### src/rtl/alu_share_arbiter_pkg.sv
// Shared constants for the ALU sharing arbiter: ALU operation codes and arbiter FSM encodings.
package alu_share_arbiter_pkg;

  localparam logic [6:0] ALU_ADD  = 7'd0;
  localparam logic [6:0] ALU_SUB  = 7'd1;
  localparam logic [6:0] ALU_SLL  = 7'd2;
  localparam logic [6:0] ALU_REMU = 7'd3;
  localparam logic [6:0] ALU_AND  = 7'd4;
  localparam logic [6:0] ALU_OR   = 7'd5;
  localparam logic [6:0] ALU_XOR  = 7'd6;

  localparam logic [1:0] ARB_IDLE  = 2'd0;
  localparam logic [1:0] ARB_ISSUE = 2'd1;
  localparam logic [1:0] ARB_RESP  = 2'd2;

endpackage

### src/rtl/alu_share_arbiter_rr_arb2.sv
// Two-way round-robin grant: with both requesters valid, the port that did not win last time wins.
module alu_share_arbiter_rr_arb2 (
  input  logic [1:0] valid,
  input  logic       last_grant,
  output logic       grant_valid,
  output logic       grant_idx
);

  assign grant_valid = |valid;

  always_comb begin
    grant_idx = valid[1];
    if (&valid) grant_idx = ~last_grant;
  end

endmodule

### src/rtl/alu_share_arbiter.sv
// Shares one combinational ALU between the execute stage (port 0) and address-gen/branch (port 1).
// Optional saturating performance counters are enabled with `define ALU_SHARE_PERF_CNT_EN.
module alu_share_arbiter
  import alu_share_arbiter_pkg::*;
#(
  parameter int DATA_W = 32,
  parameter int OP_W   = 7
`ifdef ALU_SHARE_PERF_CNT_EN
  ,
  parameter int CNT_W  = 32
`endif
) (
  input  logic              clk,
  input  logic              rst_n,
  input  logic              req0_valid,
  output logic              req0_ready,
  input  logic [DATA_W-1:0] req0_ip1,
  input  logic [DATA_W-1:0] req0_ip2,
  input  logic [OP_W-1:0]   req0_op,
  output logic              rsp0_valid,
  input  logic              rsp0_ready,
  output logic [DATA_W-1:0] rsp0_result,
  output logic              rsp0_zero,
  input  logic              req1_valid,
  output logic              req1_ready,
  input  logic [DATA_W-1:0] req1_ip1,
  input  logic [DATA_W-1:0] req1_ip2,
  input  logic [OP_W-1:0]   req1_op,
  output logic              rsp1_valid,
  input  logic              rsp1_ready,
  output logic [DATA_W-1:0] rsp1_result,
  output logic              rsp1_zero,
  output logic [DATA_W-1:0] alu_ip1,
  output logic [DATA_W-1:0] alu_ip2,
  output logic [OP_W-1:0]   alu_operation,
  input  logic [DATA_W-1:0] alu_result,
  input  logic              alu_zero_flag,
`ifdef ALU_SHARE_PERF_CNT_EN
  output logic [CNT_W-1:0]  perf_grant0,
  output logic [CNT_W-1:0]  perf_grant1,
  output logic [CNT_W-1:0]  perf_stall,
`endif
  output logic [1:0]        state_dbg
);

  // Handshakes: a transfer happens on a rising edge where valid and ready are both 1.
  // Requesters hold valid and payload until ready; a response is held until rsp_ready.
  logic [1:0]        state;
  logic              last_grant;
  logic              owner;
  logic [DATA_W-1:0] ip1_q;
  logic [DATA_W-1:0] ip2_q;
  logic [OP_W-1:0]   op_q;
  logic [DATA_W-1:0] res_q;
  logic              zero_q;
  logic              grant_valid;
  logic              grant_idx;
  logic              in_idle;
  logic              rsp_take;

  alu_share_arbiter_rr_arb2 u_rr_arb2 (
    .valid       ({req1_valid, req0_valid}),
    .last_grant  (last_grant),
    .grant_valid (grant_valid),
    .grant_idx   (grant_idx)
  );

  assign in_idle    = (state == ARB_IDLE);
  assign req0_ready = in_idle && grant_valid && !grant_idx;
  assign req1_ready = in_idle && grant_valid && grant_idx;

  assign rsp0_valid  = (state == ARB_RESP) && !owner;
  assign rsp1_valid  = (state == ARB_RESP) && owner;
  assign rsp0_result = res_q;
  assign rsp1_result = res_q;
  assign rsp0_zero   = zero_q;
  assign rsp1_zero   = zero_q;
  assign rsp_take    = owner ? rsp1_ready : rsp0_ready;

  // Operand registers only change on capture, so the ALU inputs stay quiet between operations.
  assign alu_ip1       = ip1_q;
  assign alu_ip2       = ip2_q;
  assign alu_operation = op_q;
  assign state_dbg     = state;

  always_ff @(posedge clk or negedge rst_n) begin
    if (!rst_n) begin
      state      <= ARB_IDLE;
      last_grant <= 1'b1;
      owner      <= 1'b0;
      ip1_q      <= '0;
      ip2_q      <= '0;
      op_q       <= '0;
      res_q      <= '0;
      zero_q     <= 1'b0;
    end else begin
      case (state)
        ARB_IDLE: begin
          if (grant_valid) begin
            ip1_q      <= grant_idx ? req1_ip1 : req0_ip1;
            ip2_q      <= grant_idx ? req1_ip2 : req0_ip2;
            op_q       <= grant_idx ? req1_op  : req0_op;
            owner      <= grant_idx;
            last_grant <= grant_idx;
            state      <= ARB_ISSUE;
          end
        end
        ARB_ISSUE: begin
          res_q  <= alu_result;
          zero_q <= alu_zero_flag;
          state  <= ARB_RESP;
        end
        ARB_RESP: begin
          if (rsp_take) state <= ARB_IDLE;
        end
        default: state <= ARB_IDLE;
      endcase
    end
  end

`ifdef ALU_SHARE_PERF_CNT_EN
  logic stall_cycle;
  assign stall_cycle = (req0_valid && !req0_ready) || (req1_valid && !req1_ready);

  always_ff @(posedge clk or negedge rst_n) begin
    if (!rst_n) begin
      perf_grant0 <= '0;
      perf_grant1 <= '0;
      perf_stall  <= '0;
    end else begin
      if (req0_valid && req0_ready && (perf_grant0 != '1)) perf_grant0 <= perf_grant0 + CNT_W'(1);
      if (req1_valid && req1_ready && (perf_grant1 != '1)) perf_grant1 <= perf_grant1 + CNT_W'(1);
      if (stall_cycle && (perf_stall != '1)) perf_stall <= perf_stall + CNT_W'(1);
    end
  end
`endif

endmodule
### config.mk
export PLATFORM = asap7
export DESIGN_NAME = alu_share_arbiter
export DESIGN_NICKNAME = d
export VERILOG_FILES = /design/src/rtl/alu_share_arbiter_pkg.sv /design/src/rtl/alu_share_arbiter_rr_arb2.sv /design/src/rtl/alu_share_arbiter.sv
export SDC_FILE = /design/constraint.sdc
export NUM_CORES = 1
export LEC_CHECK = 0
export ABC_AREA = 1
export BUFFER_PORTS_ARGS = -buffer_cell BUFx4_ASAP7_75t_R
export CAP_MARGIN = 5
export CORE_MARGIN = 1.2
export CORE_UTILIZATION = 45
export CORNER = BC
export CTS_CLUSTER_SIZE = 16
export DETAILED_ROUTE_END_ITERATION = 8
export PLACE_DENSITY_LB_ADDON = 0.3
export SLEW_MARGIN = 20
export SYNTH_ARGS = -nofsm -noshare
export SYNTH_HDL_FRONTEND = slang
export SYNTH_SLANG_ARGS = --single-unit
### constraint.sdc
# times in ps, capacitances in fF
create_clock -name clk -period 156 [get_ports clk]
set_input_delay 31.2 -clock clk [delete_from_list [all_inputs] [get_ports clk]]
set_output_delay 31.2 -clock clk [all_outputs]
set_load 0.5 [all_outputs]
==> results.py, run 1 <==
metrics = {
    "critical_path": {
        "crit_type": "flip-flop to primary output",
        "path_cells": "OAI21x1, BUFx6f, INVx5, NAND2x2, INVx2, BUFx6f",
        "worstPathArrival_ps": 168,
        "crit_path_max_incr_delay_ps": 49,
        "required_ps": 125,
        "cp-start-kind": "flip-flop",
        "cp_max_fo": 4,
        "critPathMostFrequentCell": "BUFx6f",
        "cp-end-kind": "primary output",
        "worst_path_max_delay_cell": "DFFASRHQNx1",
    },
    "pwr": {
        "p_int_uw": 5610,
        "power_uw": 8790,
        "p_clk_share_pct": 7.4,
        "power_density_nw_per_um2": 53000,
        "power_frac_comb_pct": 69.8,
        "seqPwrFrac_pct": 22.8,
        "power_switching_uw": 3190,
        "power_leakage_uw": 0.0948,
        "swShare_pct": 36.2,
        "ir_drop_mv": 17.9,
    },
    "routing": {
        "vias": 9105,
        "via_per_inst": 5.97,
        "wl_per_cell_um": 1.98,
        "ant_nets": 0,
        "routed_wl_mm": 3.02,
        "drt_iter0_drc": 116,
        "dr.pass1.iters": 3,
        "wl_m4_um": 401,
        "wl_m2_um": 977,
        "dr_wl_m3_mm": 1.45,
        "drc": 0,
    },
    "min_path": {
        "worst_hold_path_type": "primary input to flip-flop",
    },
    "placed_design": {
        "gp_congestion": 0.540,
        "dpl.hpwl_mm": 2.08,
        "place_area_um2": 139,
        "dp.cells": 1338,
        "io_buffers": 323,
    },
    "synthesis": {
        "netlist-cell-type-count": 19,
        "yosysTopAreaCellShare_pct": 41.6,
        "ys_top_cells_by_area": "DFFASRHQNx1, NAND2x1, OAI21x1",
        "synth_top_cell_by_area": "DFFASRHQNx1",
        "async_reset_ff_share_pct": 100,
        "synth_cells": 827,
        "syn_area_per_cell_um2": 0.119,
        "syn_area_um2": 98.5,
        "ys.flop_type": "DFFASRHQNx1",
        "ys_seq_area_share_pct": 41.6,
        "synth_seq_cells": 108,
        "synth_warnings": 1,
    },
    "floorplanning": {
        "start_util_pct": 45.8,
        "io-pin-count": 324,
        "die-width_um": 17.2,
        "die_height_um": 17.2,
        "core_um2": 215,
        "rows": 54,
        "dieArea_um2": 296,
    },
    "timing": {
        "finalMaxSlewViolations": 0,
        "fin_skew_ps": 3.51,
        "final-setup-viol-count": 113,
        "finalSetupTns_ps": -2299,
        "hold_viol": 0,
        "worstMarginPinSlew_ps": 96.6,
        "fmax_mhz": 5010,
        "post-route-period-util_pct": 128,
        "min_period_ps": 200,
        "relSlewSlack_pct": 69.8,
        "rsz0062_at_grt": "true",
        "fin_ws_ps": -43.7,
    },
    "outcome": {
        "outcome": "finished, violations left",
        "failed_checks": "negative setup slack",
    },
    "clock_network": {
        "clock-sinks": 108,
        "root_buffer": "BUFx4",
        "clk_path_buf_depth": 2,
        "tritoncts": "built",
        "insertion_delay_ps": 50,
        "htree_num_levels": 3,
        "numCtsBuffers": 9,
        "clkTransAtPathRegs_ps": 25,
    },
    "final_layout": {
        "final_area_um2": 166,
        "num_antenna_cells": 0,
        "instances_no_fill": 1526,
        "fillers": 1013,
        "area_delta_synth_final_pct": 68.6,
        "layout-drive-gt1-share_pct": 45.3,
        "nets": 1594,
    },
    "job": {
        "drv_cap": 0,
    },
    "global_routing": {
        "grt_max_degree": 31,
        "grt_pass1_vias": 8545,
        "grt_overflow": 0,
        "track_usage_pct": 11.8,
        "grt_first_pass_wirelength_mm": 4.48,
    },
}
## metrics by stage
| step | hold slack [ps] | setup WS (ps) | util [%] |
|---|---|---|---|
| floorplan | 5.41 | -8.95 | - |
| global placement | 44.4 | -12.0 | 64.7 |
| detailed placement | 43.4 | -14.6 | 64.7 |
| CTS | 1.14 | -44.5 | 73.4 |
| global route | 1.17 | -49.7 | 77.2 |
| finish | 3.90 | -43.7 | 77.2 |
## power by group through the flow
stage	Clock [µW]	Sequential, µW	Combinational, µW
6_report	653	2000	6140
5_1_grt	682	2020	6380
4_1_cts	655	1980	5410
3_5_place_dp	0	1970	4140
3_3_place_gp	0	1960	4110
2_1_floorplan	0	1950	2540
## critical path, delay by kind of cell, from the launching register on
family | cells | cell delay [ps]
AOI/OAI and AO/OA | 1 | 18
and+or+nand+nor | 1 | 8
DFF | 1 | 49
buffers and inverters | 4 | 41
## kinds of logic after synthesis
family	synth area share (%)
AOI/OAI and AO/OA	20.3
buffers and inverters	16.6
and+or+nand+nor	21.5
other	0.0444
DFF	41.6
## layer usage
metal	up-vias	part of all wire, %	track usage [%]
M6	0	0	0
M3	707	48	22.9
M4	177	13	5.65
M5	0	6.1	4.76
M1	3462	-	-
M7	-	0	0
M2	4759	32	25.0
## final cells by class
type | count | area [µm²] | share of cell area [%]
clock inverter | 3 | 0.306 | 0.184
multi-input combinational | 420 | 42.0 | 25.3
sequential | 108 | 40.9 | 24.7
clock buffer | 13 | 1.68 | 1.01
timing repair buffer | 545 | 62.4 | 37.6
tap | 108 | 3.15 | 1.90
tie | 108 | 4.72 | 2.85
inverter | 220 | 10.7 | 6.45
timing repair inverter | 1 | 0.102 | 0.0615
## flip-flops by register name (all words and copies together), names as in the netlist
register,flops
alu_ip1,32
alu_ip2,32
alu_operation,7
last_grant,1
owner,1
rsp0_result,32
rsp0_zero,1
state_dbg,2
## path summary, 6_finish.rpt
check | startpoint | end | slack (ps) | cells after the start
max reg2reg | state_dbg[1] | alu_ip1[28] | -33 | 9
max | last_grant | req1_ready | -44 | 6
min in group asynchronous | rst_n | alu_ip2[13] | 10 | 3
min reg2reg | owner | owner | 48 | 1
min | rsp1_ready | state_dbg[1] | 4 | 3
max in group asynchronous | rst_n | alu_ip2[31] | 87 | 4
## synthesized netlist by cell type, types with 2 or more instances
cell         instances
BUFx3                9
AND3x1              33
INVx1              217
BUFx2               56
DFFASRHQNx1        108
AOI21x1             54
NAND2x2              2
BUFx6f               8
NOR2x1              74
NAND2x1            128
AO21x1              34
BUFx4f               5
OAI21x1             92
AND2x2               2
## cell usage in the layout (no fill, tap or decap), types with 74 or more instances in the layout
master,Yosys,layout
BUFx4,0,191
DFFASRHQNx1,108,108
BUFx6f,8,102
BUFx4f,5,81
NAND2x1,128,115
TIEHIx1,1,108
OAI21x1,92,92
INVx1,217,157
NOR2x1,74,74
BUFx3,9,120
## what timing repair did
item	CTS	global route
gates cloned	14	6
resized for setup	196	174
endpoints found under the setup margin	188	244
hold buffers	37	0
hold endpoints to repair	43	0
setup buffers	72	45
pin swaps	18	19
Note: power is estimated with default switching activity, not from simulation.
==> inputs of run 2 (changes only) <==
SYNTH_HIERARCHICAL = 1   (was not set)
SYNTH_MINIMUM_KEEP_SIZE = 0   (was not set)
==> run 2 against run 1 <==
Compared with the run above:
- the run still ends with negative setup slack unresolved
- critical path depth did not move
- non-clock buffer count is 20 higher
- global-route usage decreased by 1.0 points
- register-to-register slack better by 7 ps
- hold slack better by 0.45 ps
- sequential share of layout area is 1.6 points lower
- sequential power is 2% higher
- worst setup slack better by 7.3 ps
- cell count unchanged
- via count up 0.38%
- largest power group unchanged
- highest routed layer unchanged
==> results.py, run 2 <==
metrics = {
    "routing": {
        "topRoutingLayerUsed": "M5",
        "ant_nets": 0,
        "wl_m4_um": 464,
        "vias": 9140,
        "drt_iter0_drc": 140,
        "dr.pass1.iters": 4,
        "drc": 0,
        "dr_wl_m3_mm": 1.50,
        "wl_m2_um": 950,
        "via_per_inst": 5.99,
        "wl_per_cell_um": 2.03,
        "routed_wl_mm": 3.10,
    },
    "timing": {
        "fin_ws_ps": -36.4,
        "fmax_mhz": 5200,
        "min_period_ps": 192,
        "fin_skew_ps": 3.00,
        "finalSetupTns_ps": -1283,
        "finalMaxSlewViolations": 0,
        "hold_viol": 0,
        "worstMarginPinSlew_ps": 91.0,
        "final-setup-viol-count": 123,
        "rsz0062_at_grt": "true",
        "relSlewSlack_pct": 71.6,
        "post-route-period-util_pct": 123,
    },
    "final_layout": {
        "fillers": 829,
        "fin_util_pct": 81.5,
        "final_area_um2": 177,
        "num_antenna_cells": 0,
        "multi_input_area_um2": 53.0,
        "layout_common_cells": "BUFx4, OAI21x1, BUFx3",
        "area_delta_synth_final_pct": 75.8,
        "layout-drive-gt1-share_pct": 56.8,
        "instances_no_fill": 1526,
        "final_common_cell": "BUFx4",
        "seqCellArea_um2": 40.9,
        "nets": 1595,
    },
    "floorplanning": {
        "rows": 54,
        "die-width_um": 17.4,
        "start_util_pct": 46.4,
        "io-pin-count": 324,
        "dieArea_um2": 302,
        "die_height_um": 17.4,
        "core_um2": 217,
    },
    "placed_design": {
        "dpl.hpwl_mm": 1.97,
        "dp.cells": 1315,
        "place_area_um2": 140,
        "io_buffers": 323,
        "gp_congestion": 0.544,
    },
    "pwr": {
        "power_leakage_uw": 0.110,
        "p_int_uw": 5500,
        "ir_drop_mv": 16.9,
        "power_frac_comb_pct": 69.9,
        "p_clk_share_pct": 6.8,
        "swShare_pct": 37.1,
        "seqPwrFrac_pct": 23.4,
        "power_switching_uw": 3250,
        "power_density_nw_per_um2": 49400,
    },
    "global_routing": {
        "grt_overflow": 0,
        "grt_max_degree": 37,
        "grt_first_pass_wirelength_mm": 4.20,
        "grt_pass1_vias": 8347,
        "track_usage_pct": 10.8,
    },
    "min_path": {
        "worst_hold_path_type": "primary input to flip-flop",
    },
    "critical_path": {
        "worst_path_max_delay_cell": "DFFASRHQNx1",
        "critPathBufInv": 4,
        "cp_top_family": "buffers and inverters",
        "crit_type": "flip-flop to primary output",
        "path_cells": "INVx2, AOI21x1, BUFx6f, INVx2, NOR2x1, BUFx4f",
        "cp_max_fo": 4,
        "critPathMostFrequentCell": "INVx2",
        "cp-start-kind": "flip-flop",
        "required_ps": 125,
        "cp-end-kind": "primary output",
        "crit_path_max_incr_delay_ps": 44,
        "worstPathArrival_ps": 161,
    },
    "synthesis": {
        "synth_seq_cells": 108,
        "yosysTopAreaCellShare_pct": 40.6,
        "netlist-cell-type-count": 19,
        "async_reset_ff_share_pct": 100,
        "ys_seq_area_share_pct": 40.6,
        "synth_compound_area_share_pct": 21.1,
        "synth_warnings": 33,
        "synth_cells": 811,
        "yosysMostFrequentCell": "INVx1",
        "synthSimpleGateAreaFrac_pct": 22.5,
        "syn_area_um2": 101,
        "ys_top_cells_by_count": "INVx1, NOR2x1, OAI21x1",
        "syn_area_per_cell_um2": 0.124,
        "ys.flop_type": "DFFASRHQNx1",
        "synth_comb_area_leader": "simple AND/OR/NAND/NOR gates",
        "ys_top_cells_by_area": "DFFASRHQNx1, OAI21x1, NOR2x1",
        "synth_xor_area_share_pct": 0,
        "synth_top_cell_by_area": "DFFASRHQNx1",
        "synth_fa_ha_area_share_pct": 0,
    },
    "clock_network": {
        "htree_num_levels": 3,
        "insertion_delay_ps": 49,
        "clkTransAtPathRegs_ps": 21,
        "root_buffer": "BUFx4",
        "clock-sinks": 108,
        "numCtsBuffers": 9,
        "tritoncts": "built",
        "clk_path_buf_depth": 2,
    },
    "outcome": {
        "outcome": "finished, violations left",
        "failed_checks": "negative setup slack",
    },
    "job": {
        "drv_cap": 0,
    },
}
run 2: cell count changes in the layout (fill, tap and decap cells not counted), moves of 20 or more:
cell and change:
AO21x1 -34, AOI21x1 -20, INVx1 -32, AND3x1 -33
AND2x4 +63, OAI21x1 +56, BUFx3 +27, NAND2x1 -114
NOR2x2 +90
run 2: kinds of logic (layout without fill, tap and decap cells):
logic type	Yosys count	in the layout
buffers and inverters	264	764
AO/OA/AOI/OAI	182	182
other	1	108
AND/OR/NAND/NOR	256	256
flip-flops	108	108
run 2: tightest hold or removal path: stages:
cell and delay [ps]:
BUFx4 14, INVx1 6, OAI21x1 9, OAI21x1 6
run 2: power groups by stage:
| stage | combinational (µW) | sequential [µW] | clock [µW] |
|---|---|---|---|
| floorplan | 2600 | 2020 | 0 |
| global placement | 3970 | 2050 | 0 |
| detailed placement | 4010 | 2060 | 0 |
| CTS | 4940 | 2000 | 593 |
| global route | 6350 | 2060 | 620 |
| finish | 6110 | 2040 | 591 |
run 2: final cells by class:
type	count	share of cell area, %
flip-flops and latches	108	23.1
repair buffers	565	36.5
multi-input cells	438	29.9
clock inverters	3	0.132
tie cells	108	2.67
well taps	108	1.78
clock buffers	12	0.823
inverters	184	5.04
run 2: path summary, 6_finish.rpt:
| path | start | to | slack (ps) | cells after the start |
|---|---|---|---|---|
| hold / removal | rsp1_ready | state_dbg[1] | 4 | 4 |
| setup reg to reg | last_grant | alu_ip2[30] | -26 | 9 |
| hold reg to reg | rsp0_result[23] | rsp0_result[23] | 44 | 1 |
| min in group asynchronous | rst_n | rsp0_result[23] | 14 | 3 |
| max in group asynchronous | rst_n | alu_ip2[8] | 85 | 4 |
| setup / recovery | last_grant | req1_ready | -36 | 6 |
run 2: metrics by stage:
| stage | setup slack, ps | total power [µW] | hold slack, ps |
|---|---|---|---|
| 6_report | -36.4 | 8750 | 4.35 |
| 5_1_grt | -43.1 | 9040 | 1.04 |
| 4_1_cts | -43.6 | 7540 | 1.42 |
| 3_5_place_dp | -4.61 | 6070 | 39.2 |
| 3_3_place_gp | -5.33 | 6020 | 39.0 |
| 2_1_floorplan | 0.529 | 4620 | 5.41 |
run 2: layer usage:
layer | vias to the layer above | track usage, %
M4 | 157 | 5.64
M1 | 3450 | -
M3 | 726 | 20.4
M6 | 0 | 0
M2 | 4807 | 23.0
M7 | - | 0
M5 | 0 | 4.49
run 2: repair_timing:
action | in CTS | in global routing
gates resized for setup | 171 | 329
cloned | 5 | 10
endpoints found under the setup margin | 187 | 219
setup buffers | 88 | 60
hold buffers | 37 | 0
endpoints found under the hold margin | 59 | 0
pin swaps | 11 | 74
==> inputs of run 3 (changes only) <==
CORE_UTILIZATION = 35   (was 45)
TNS_END_PERCENT = 50   (was not set)
==> run 3 against run 2 <==
Compared with the run above:
- the flow still finishes with violations (negative setup slack)
- largest cell class unchanged
- largest power group unchanged
- clock power is 11% higher
- hold slack about the same
- critical endpoint unchanged
- register-to-register slack got worse by 9 ps
- worst setup slack got worse by 8.4 ps
==> results.py, run 3 (synthesized netlist as in run 2, its figures left out) <==
metrics = {
    "outcome": {
        "outcome": "finished, violations left",
        "failed_checks": "negative setup slack",
    },
    "floorplanning": {
        "dieArea_um2": 375,
        "core_um2": 283,
        "rows": 62,
        "start_util_pct": 35.6,
        "die-width_um": 19.4,
        "die_height_um": 19.4,
        "io-pin-count": 324,
    },
    "clock_network": {
        "htree_num_levels": 3,
        "tritoncts": "built",
        "numCtsBuffers": 9,
        "clkTransAtPathRegs_ps": 27,
        "root_buffer": "BUFx4",
        "clock-sinks": 108,
        "insertion_delay_ps": 50,
        "clk_path_buf_depth": 2,
    },
    "routing": {
        "routed_wl_mm": 2.94,
        "dr_wl_m3_mm": 1.36,
        "vias": 8609,
        "wl_per_cell_um": 1.99,
        "drt_iter0_drc": 106,
        "dr.pass1.iters": 3,
        "via_per_inst": 5.83,
        "ant_nets": 0,
        "drc": 0,
        "wl_m4_um": 431,
        "wl_m2_mm": 1.02,
    },
    "timing": {
        "worstMarginPinSlew_ps": 61.2,
        "post-route-period-util_pct": 129,
        "rsz0062_at_grt": "true",
        "hold_viol": 0,
        "relSlewSlack_pct": 80.9,
        "fin_skew_ps": 3.05,
        "fin_ws_ps": -44.8,
        "finalMaxSlewViolations": 0,
        "final-setup-viol-count": 147,
        "min_period_ps": 201,
        "fmax_mhz": 4980,
    },
    "final_layout": {
        "fin_util_pct": 61.4,
        "nets": 1529,
        "layout_common_cells": "BUFx4, OAI21x1, BUFx6f",
        "area_delta_synth_final_pct": 72.4,
        "final_common_cell": "BUFx4",
        "layout-drive-gt1-share_pct": 58.6,
        "num_antenna_cells": 0,
        "fillers": 1356,
    },
    "placed_design": {
        "gp_congestion": 0.555,
        "dpl.hpwl_mm": 2.09,
        "io_buffers": 323,
    },
    "critical_path": {
        "crit_path_max_incr_delay_ps": 56,
        "critPathBufInv": 2,
        "r2r_cells": 10,
        "cp-end-kind": "primary output",
        "required_ps": 125,
        "cp_max_fo": 4,
        "cp-start-kind": "flip-flop",
        "cp_top_family": "flip-flops",
        "worstReg2RegEnd": "alu_ip2[17]",
        "rr_startpoint": "last_grant",
        "worst_path_max_delay_cell": "DFFASRHQNx1",
        "crit_type": "flip-flop to primary output",
        "path_cells": "BUFx6f, NAND3x2, NOR2x1, BUFx4f",
        "r2r_setup_slack_ps": -35,
        "worstPathArrival_ps": 170,
    },
    "min_path": {
        "hold_depth": 4,
        "hold_start": "req1_ip1[2]",
        "worst_hold_path_type": "primary input to flip-flop",
        "hold_end": "alu_ip1[2]",
    },
    "global_routing": {
        "grt_overflow": 0,
        "grt_first_pass_wirelength_mm": 4.16,
        "track_usage_pct": 8.79,
        "grt_pass1_vias": 8060,
        "grt_max_degree": 27,
    },
    "pwr": {
        "power_density_nw_per_um2": 49400,
        "power_uw": 8580,
        "power_leakage_uw": 0.108,
        "ir_drop_mv": 11.1,
    },
    "job": {
        "drv_cap": 0,
    },
}
-- run 3: layer usage --
layer  share of wire (%)  global-route usage, %  vias to the layer above
M2                    35                   19.3                     4546
M3                    46                   16.5                      601
M7                     0                      0                        -
M5                   4.4                   2.54                        2
M1                     -                      -                     3320
M4                    15                   5.08                      140
M6                     0                      0                        0
-- run 3: repair_timing --
action	CTS	global route
setup endpoints to repair	231	248
setup buffers	46	26
hold buffers	37	0
cloned	11	13
resized for setup	331	287
pin swaps	56	69
hold endpoints to repair	60	0
-- run 3: power breakdown --
group          switching (µW)  internal, µW
Combinational            2570          3250
Sequential                316          1780
Clock                     379           277
Total                    3270          5310
-- run 3: final cells by class --
type	instances	area, µm²	share of cell area (%)
repair buffers	498	60.2	34.6
multi-input cells	439	52.4	30.2
flip-flops and latches	108	40.9	23.6
inverters	184	9.67	5.56
tie cells	108	4.72	2.72
well taps	124	3.62	2.08
clock buffers	12	1.56	0.898
clock inverters	4	0.627	0.361
-- run 3: worst register-to-register path: stages (launching register included) --
cell,delay (ps)
DFFASRHQNx1,46
INVx2,10
AOI21x1,11
BUFx6f,16
BUFx6f,13
BUFx6f,13
BUFx12f,17
BUFx12f,22
NOR2x1,10
NOR2x1,11
OAI21x1,10
-- run 3: metrics by stage --
| step | instances | hold WS [ps] | instance area [µm²] | setup WS, ps | setup TNS (ps) |
|---|---|---|---|---|---|
| floorplan | 918 | 5.41 | 106 | 0.529 | 0 |
| detailed placement | 1335 | 39.3 | 140 | -5.09 | -186 |
| global route | 1477 | 1.64 | 174 | -52.9 | -3044 |
| CTS | 1445 | 2.01 | 160 | -47.7 | -1863 |
| global placement | 1335 | 39.1 | 140 | -3.90 | -137 |
| finish | 1477 | 4.32 | 174 | -44.8 | -1962 |
-- run 3: worst max path at each step --
stage	startpoint	to	slack, ps	cells past startpoint
6_report	state_dbg[0]	req1_ready	-45	4
3_3_place_gp	req1_valid	alu_ip1[26]	-4	8
4_1_cts	state_dbg[0]	req1_ready	-48	4
3_5_place_dp	req1_valid	alu_ip2[28]	-5	8
2_1_floorplan	last_grant	req1_ready	0.5	7
5_1_grt	state_dbg[0]	req0_ready	-53	4
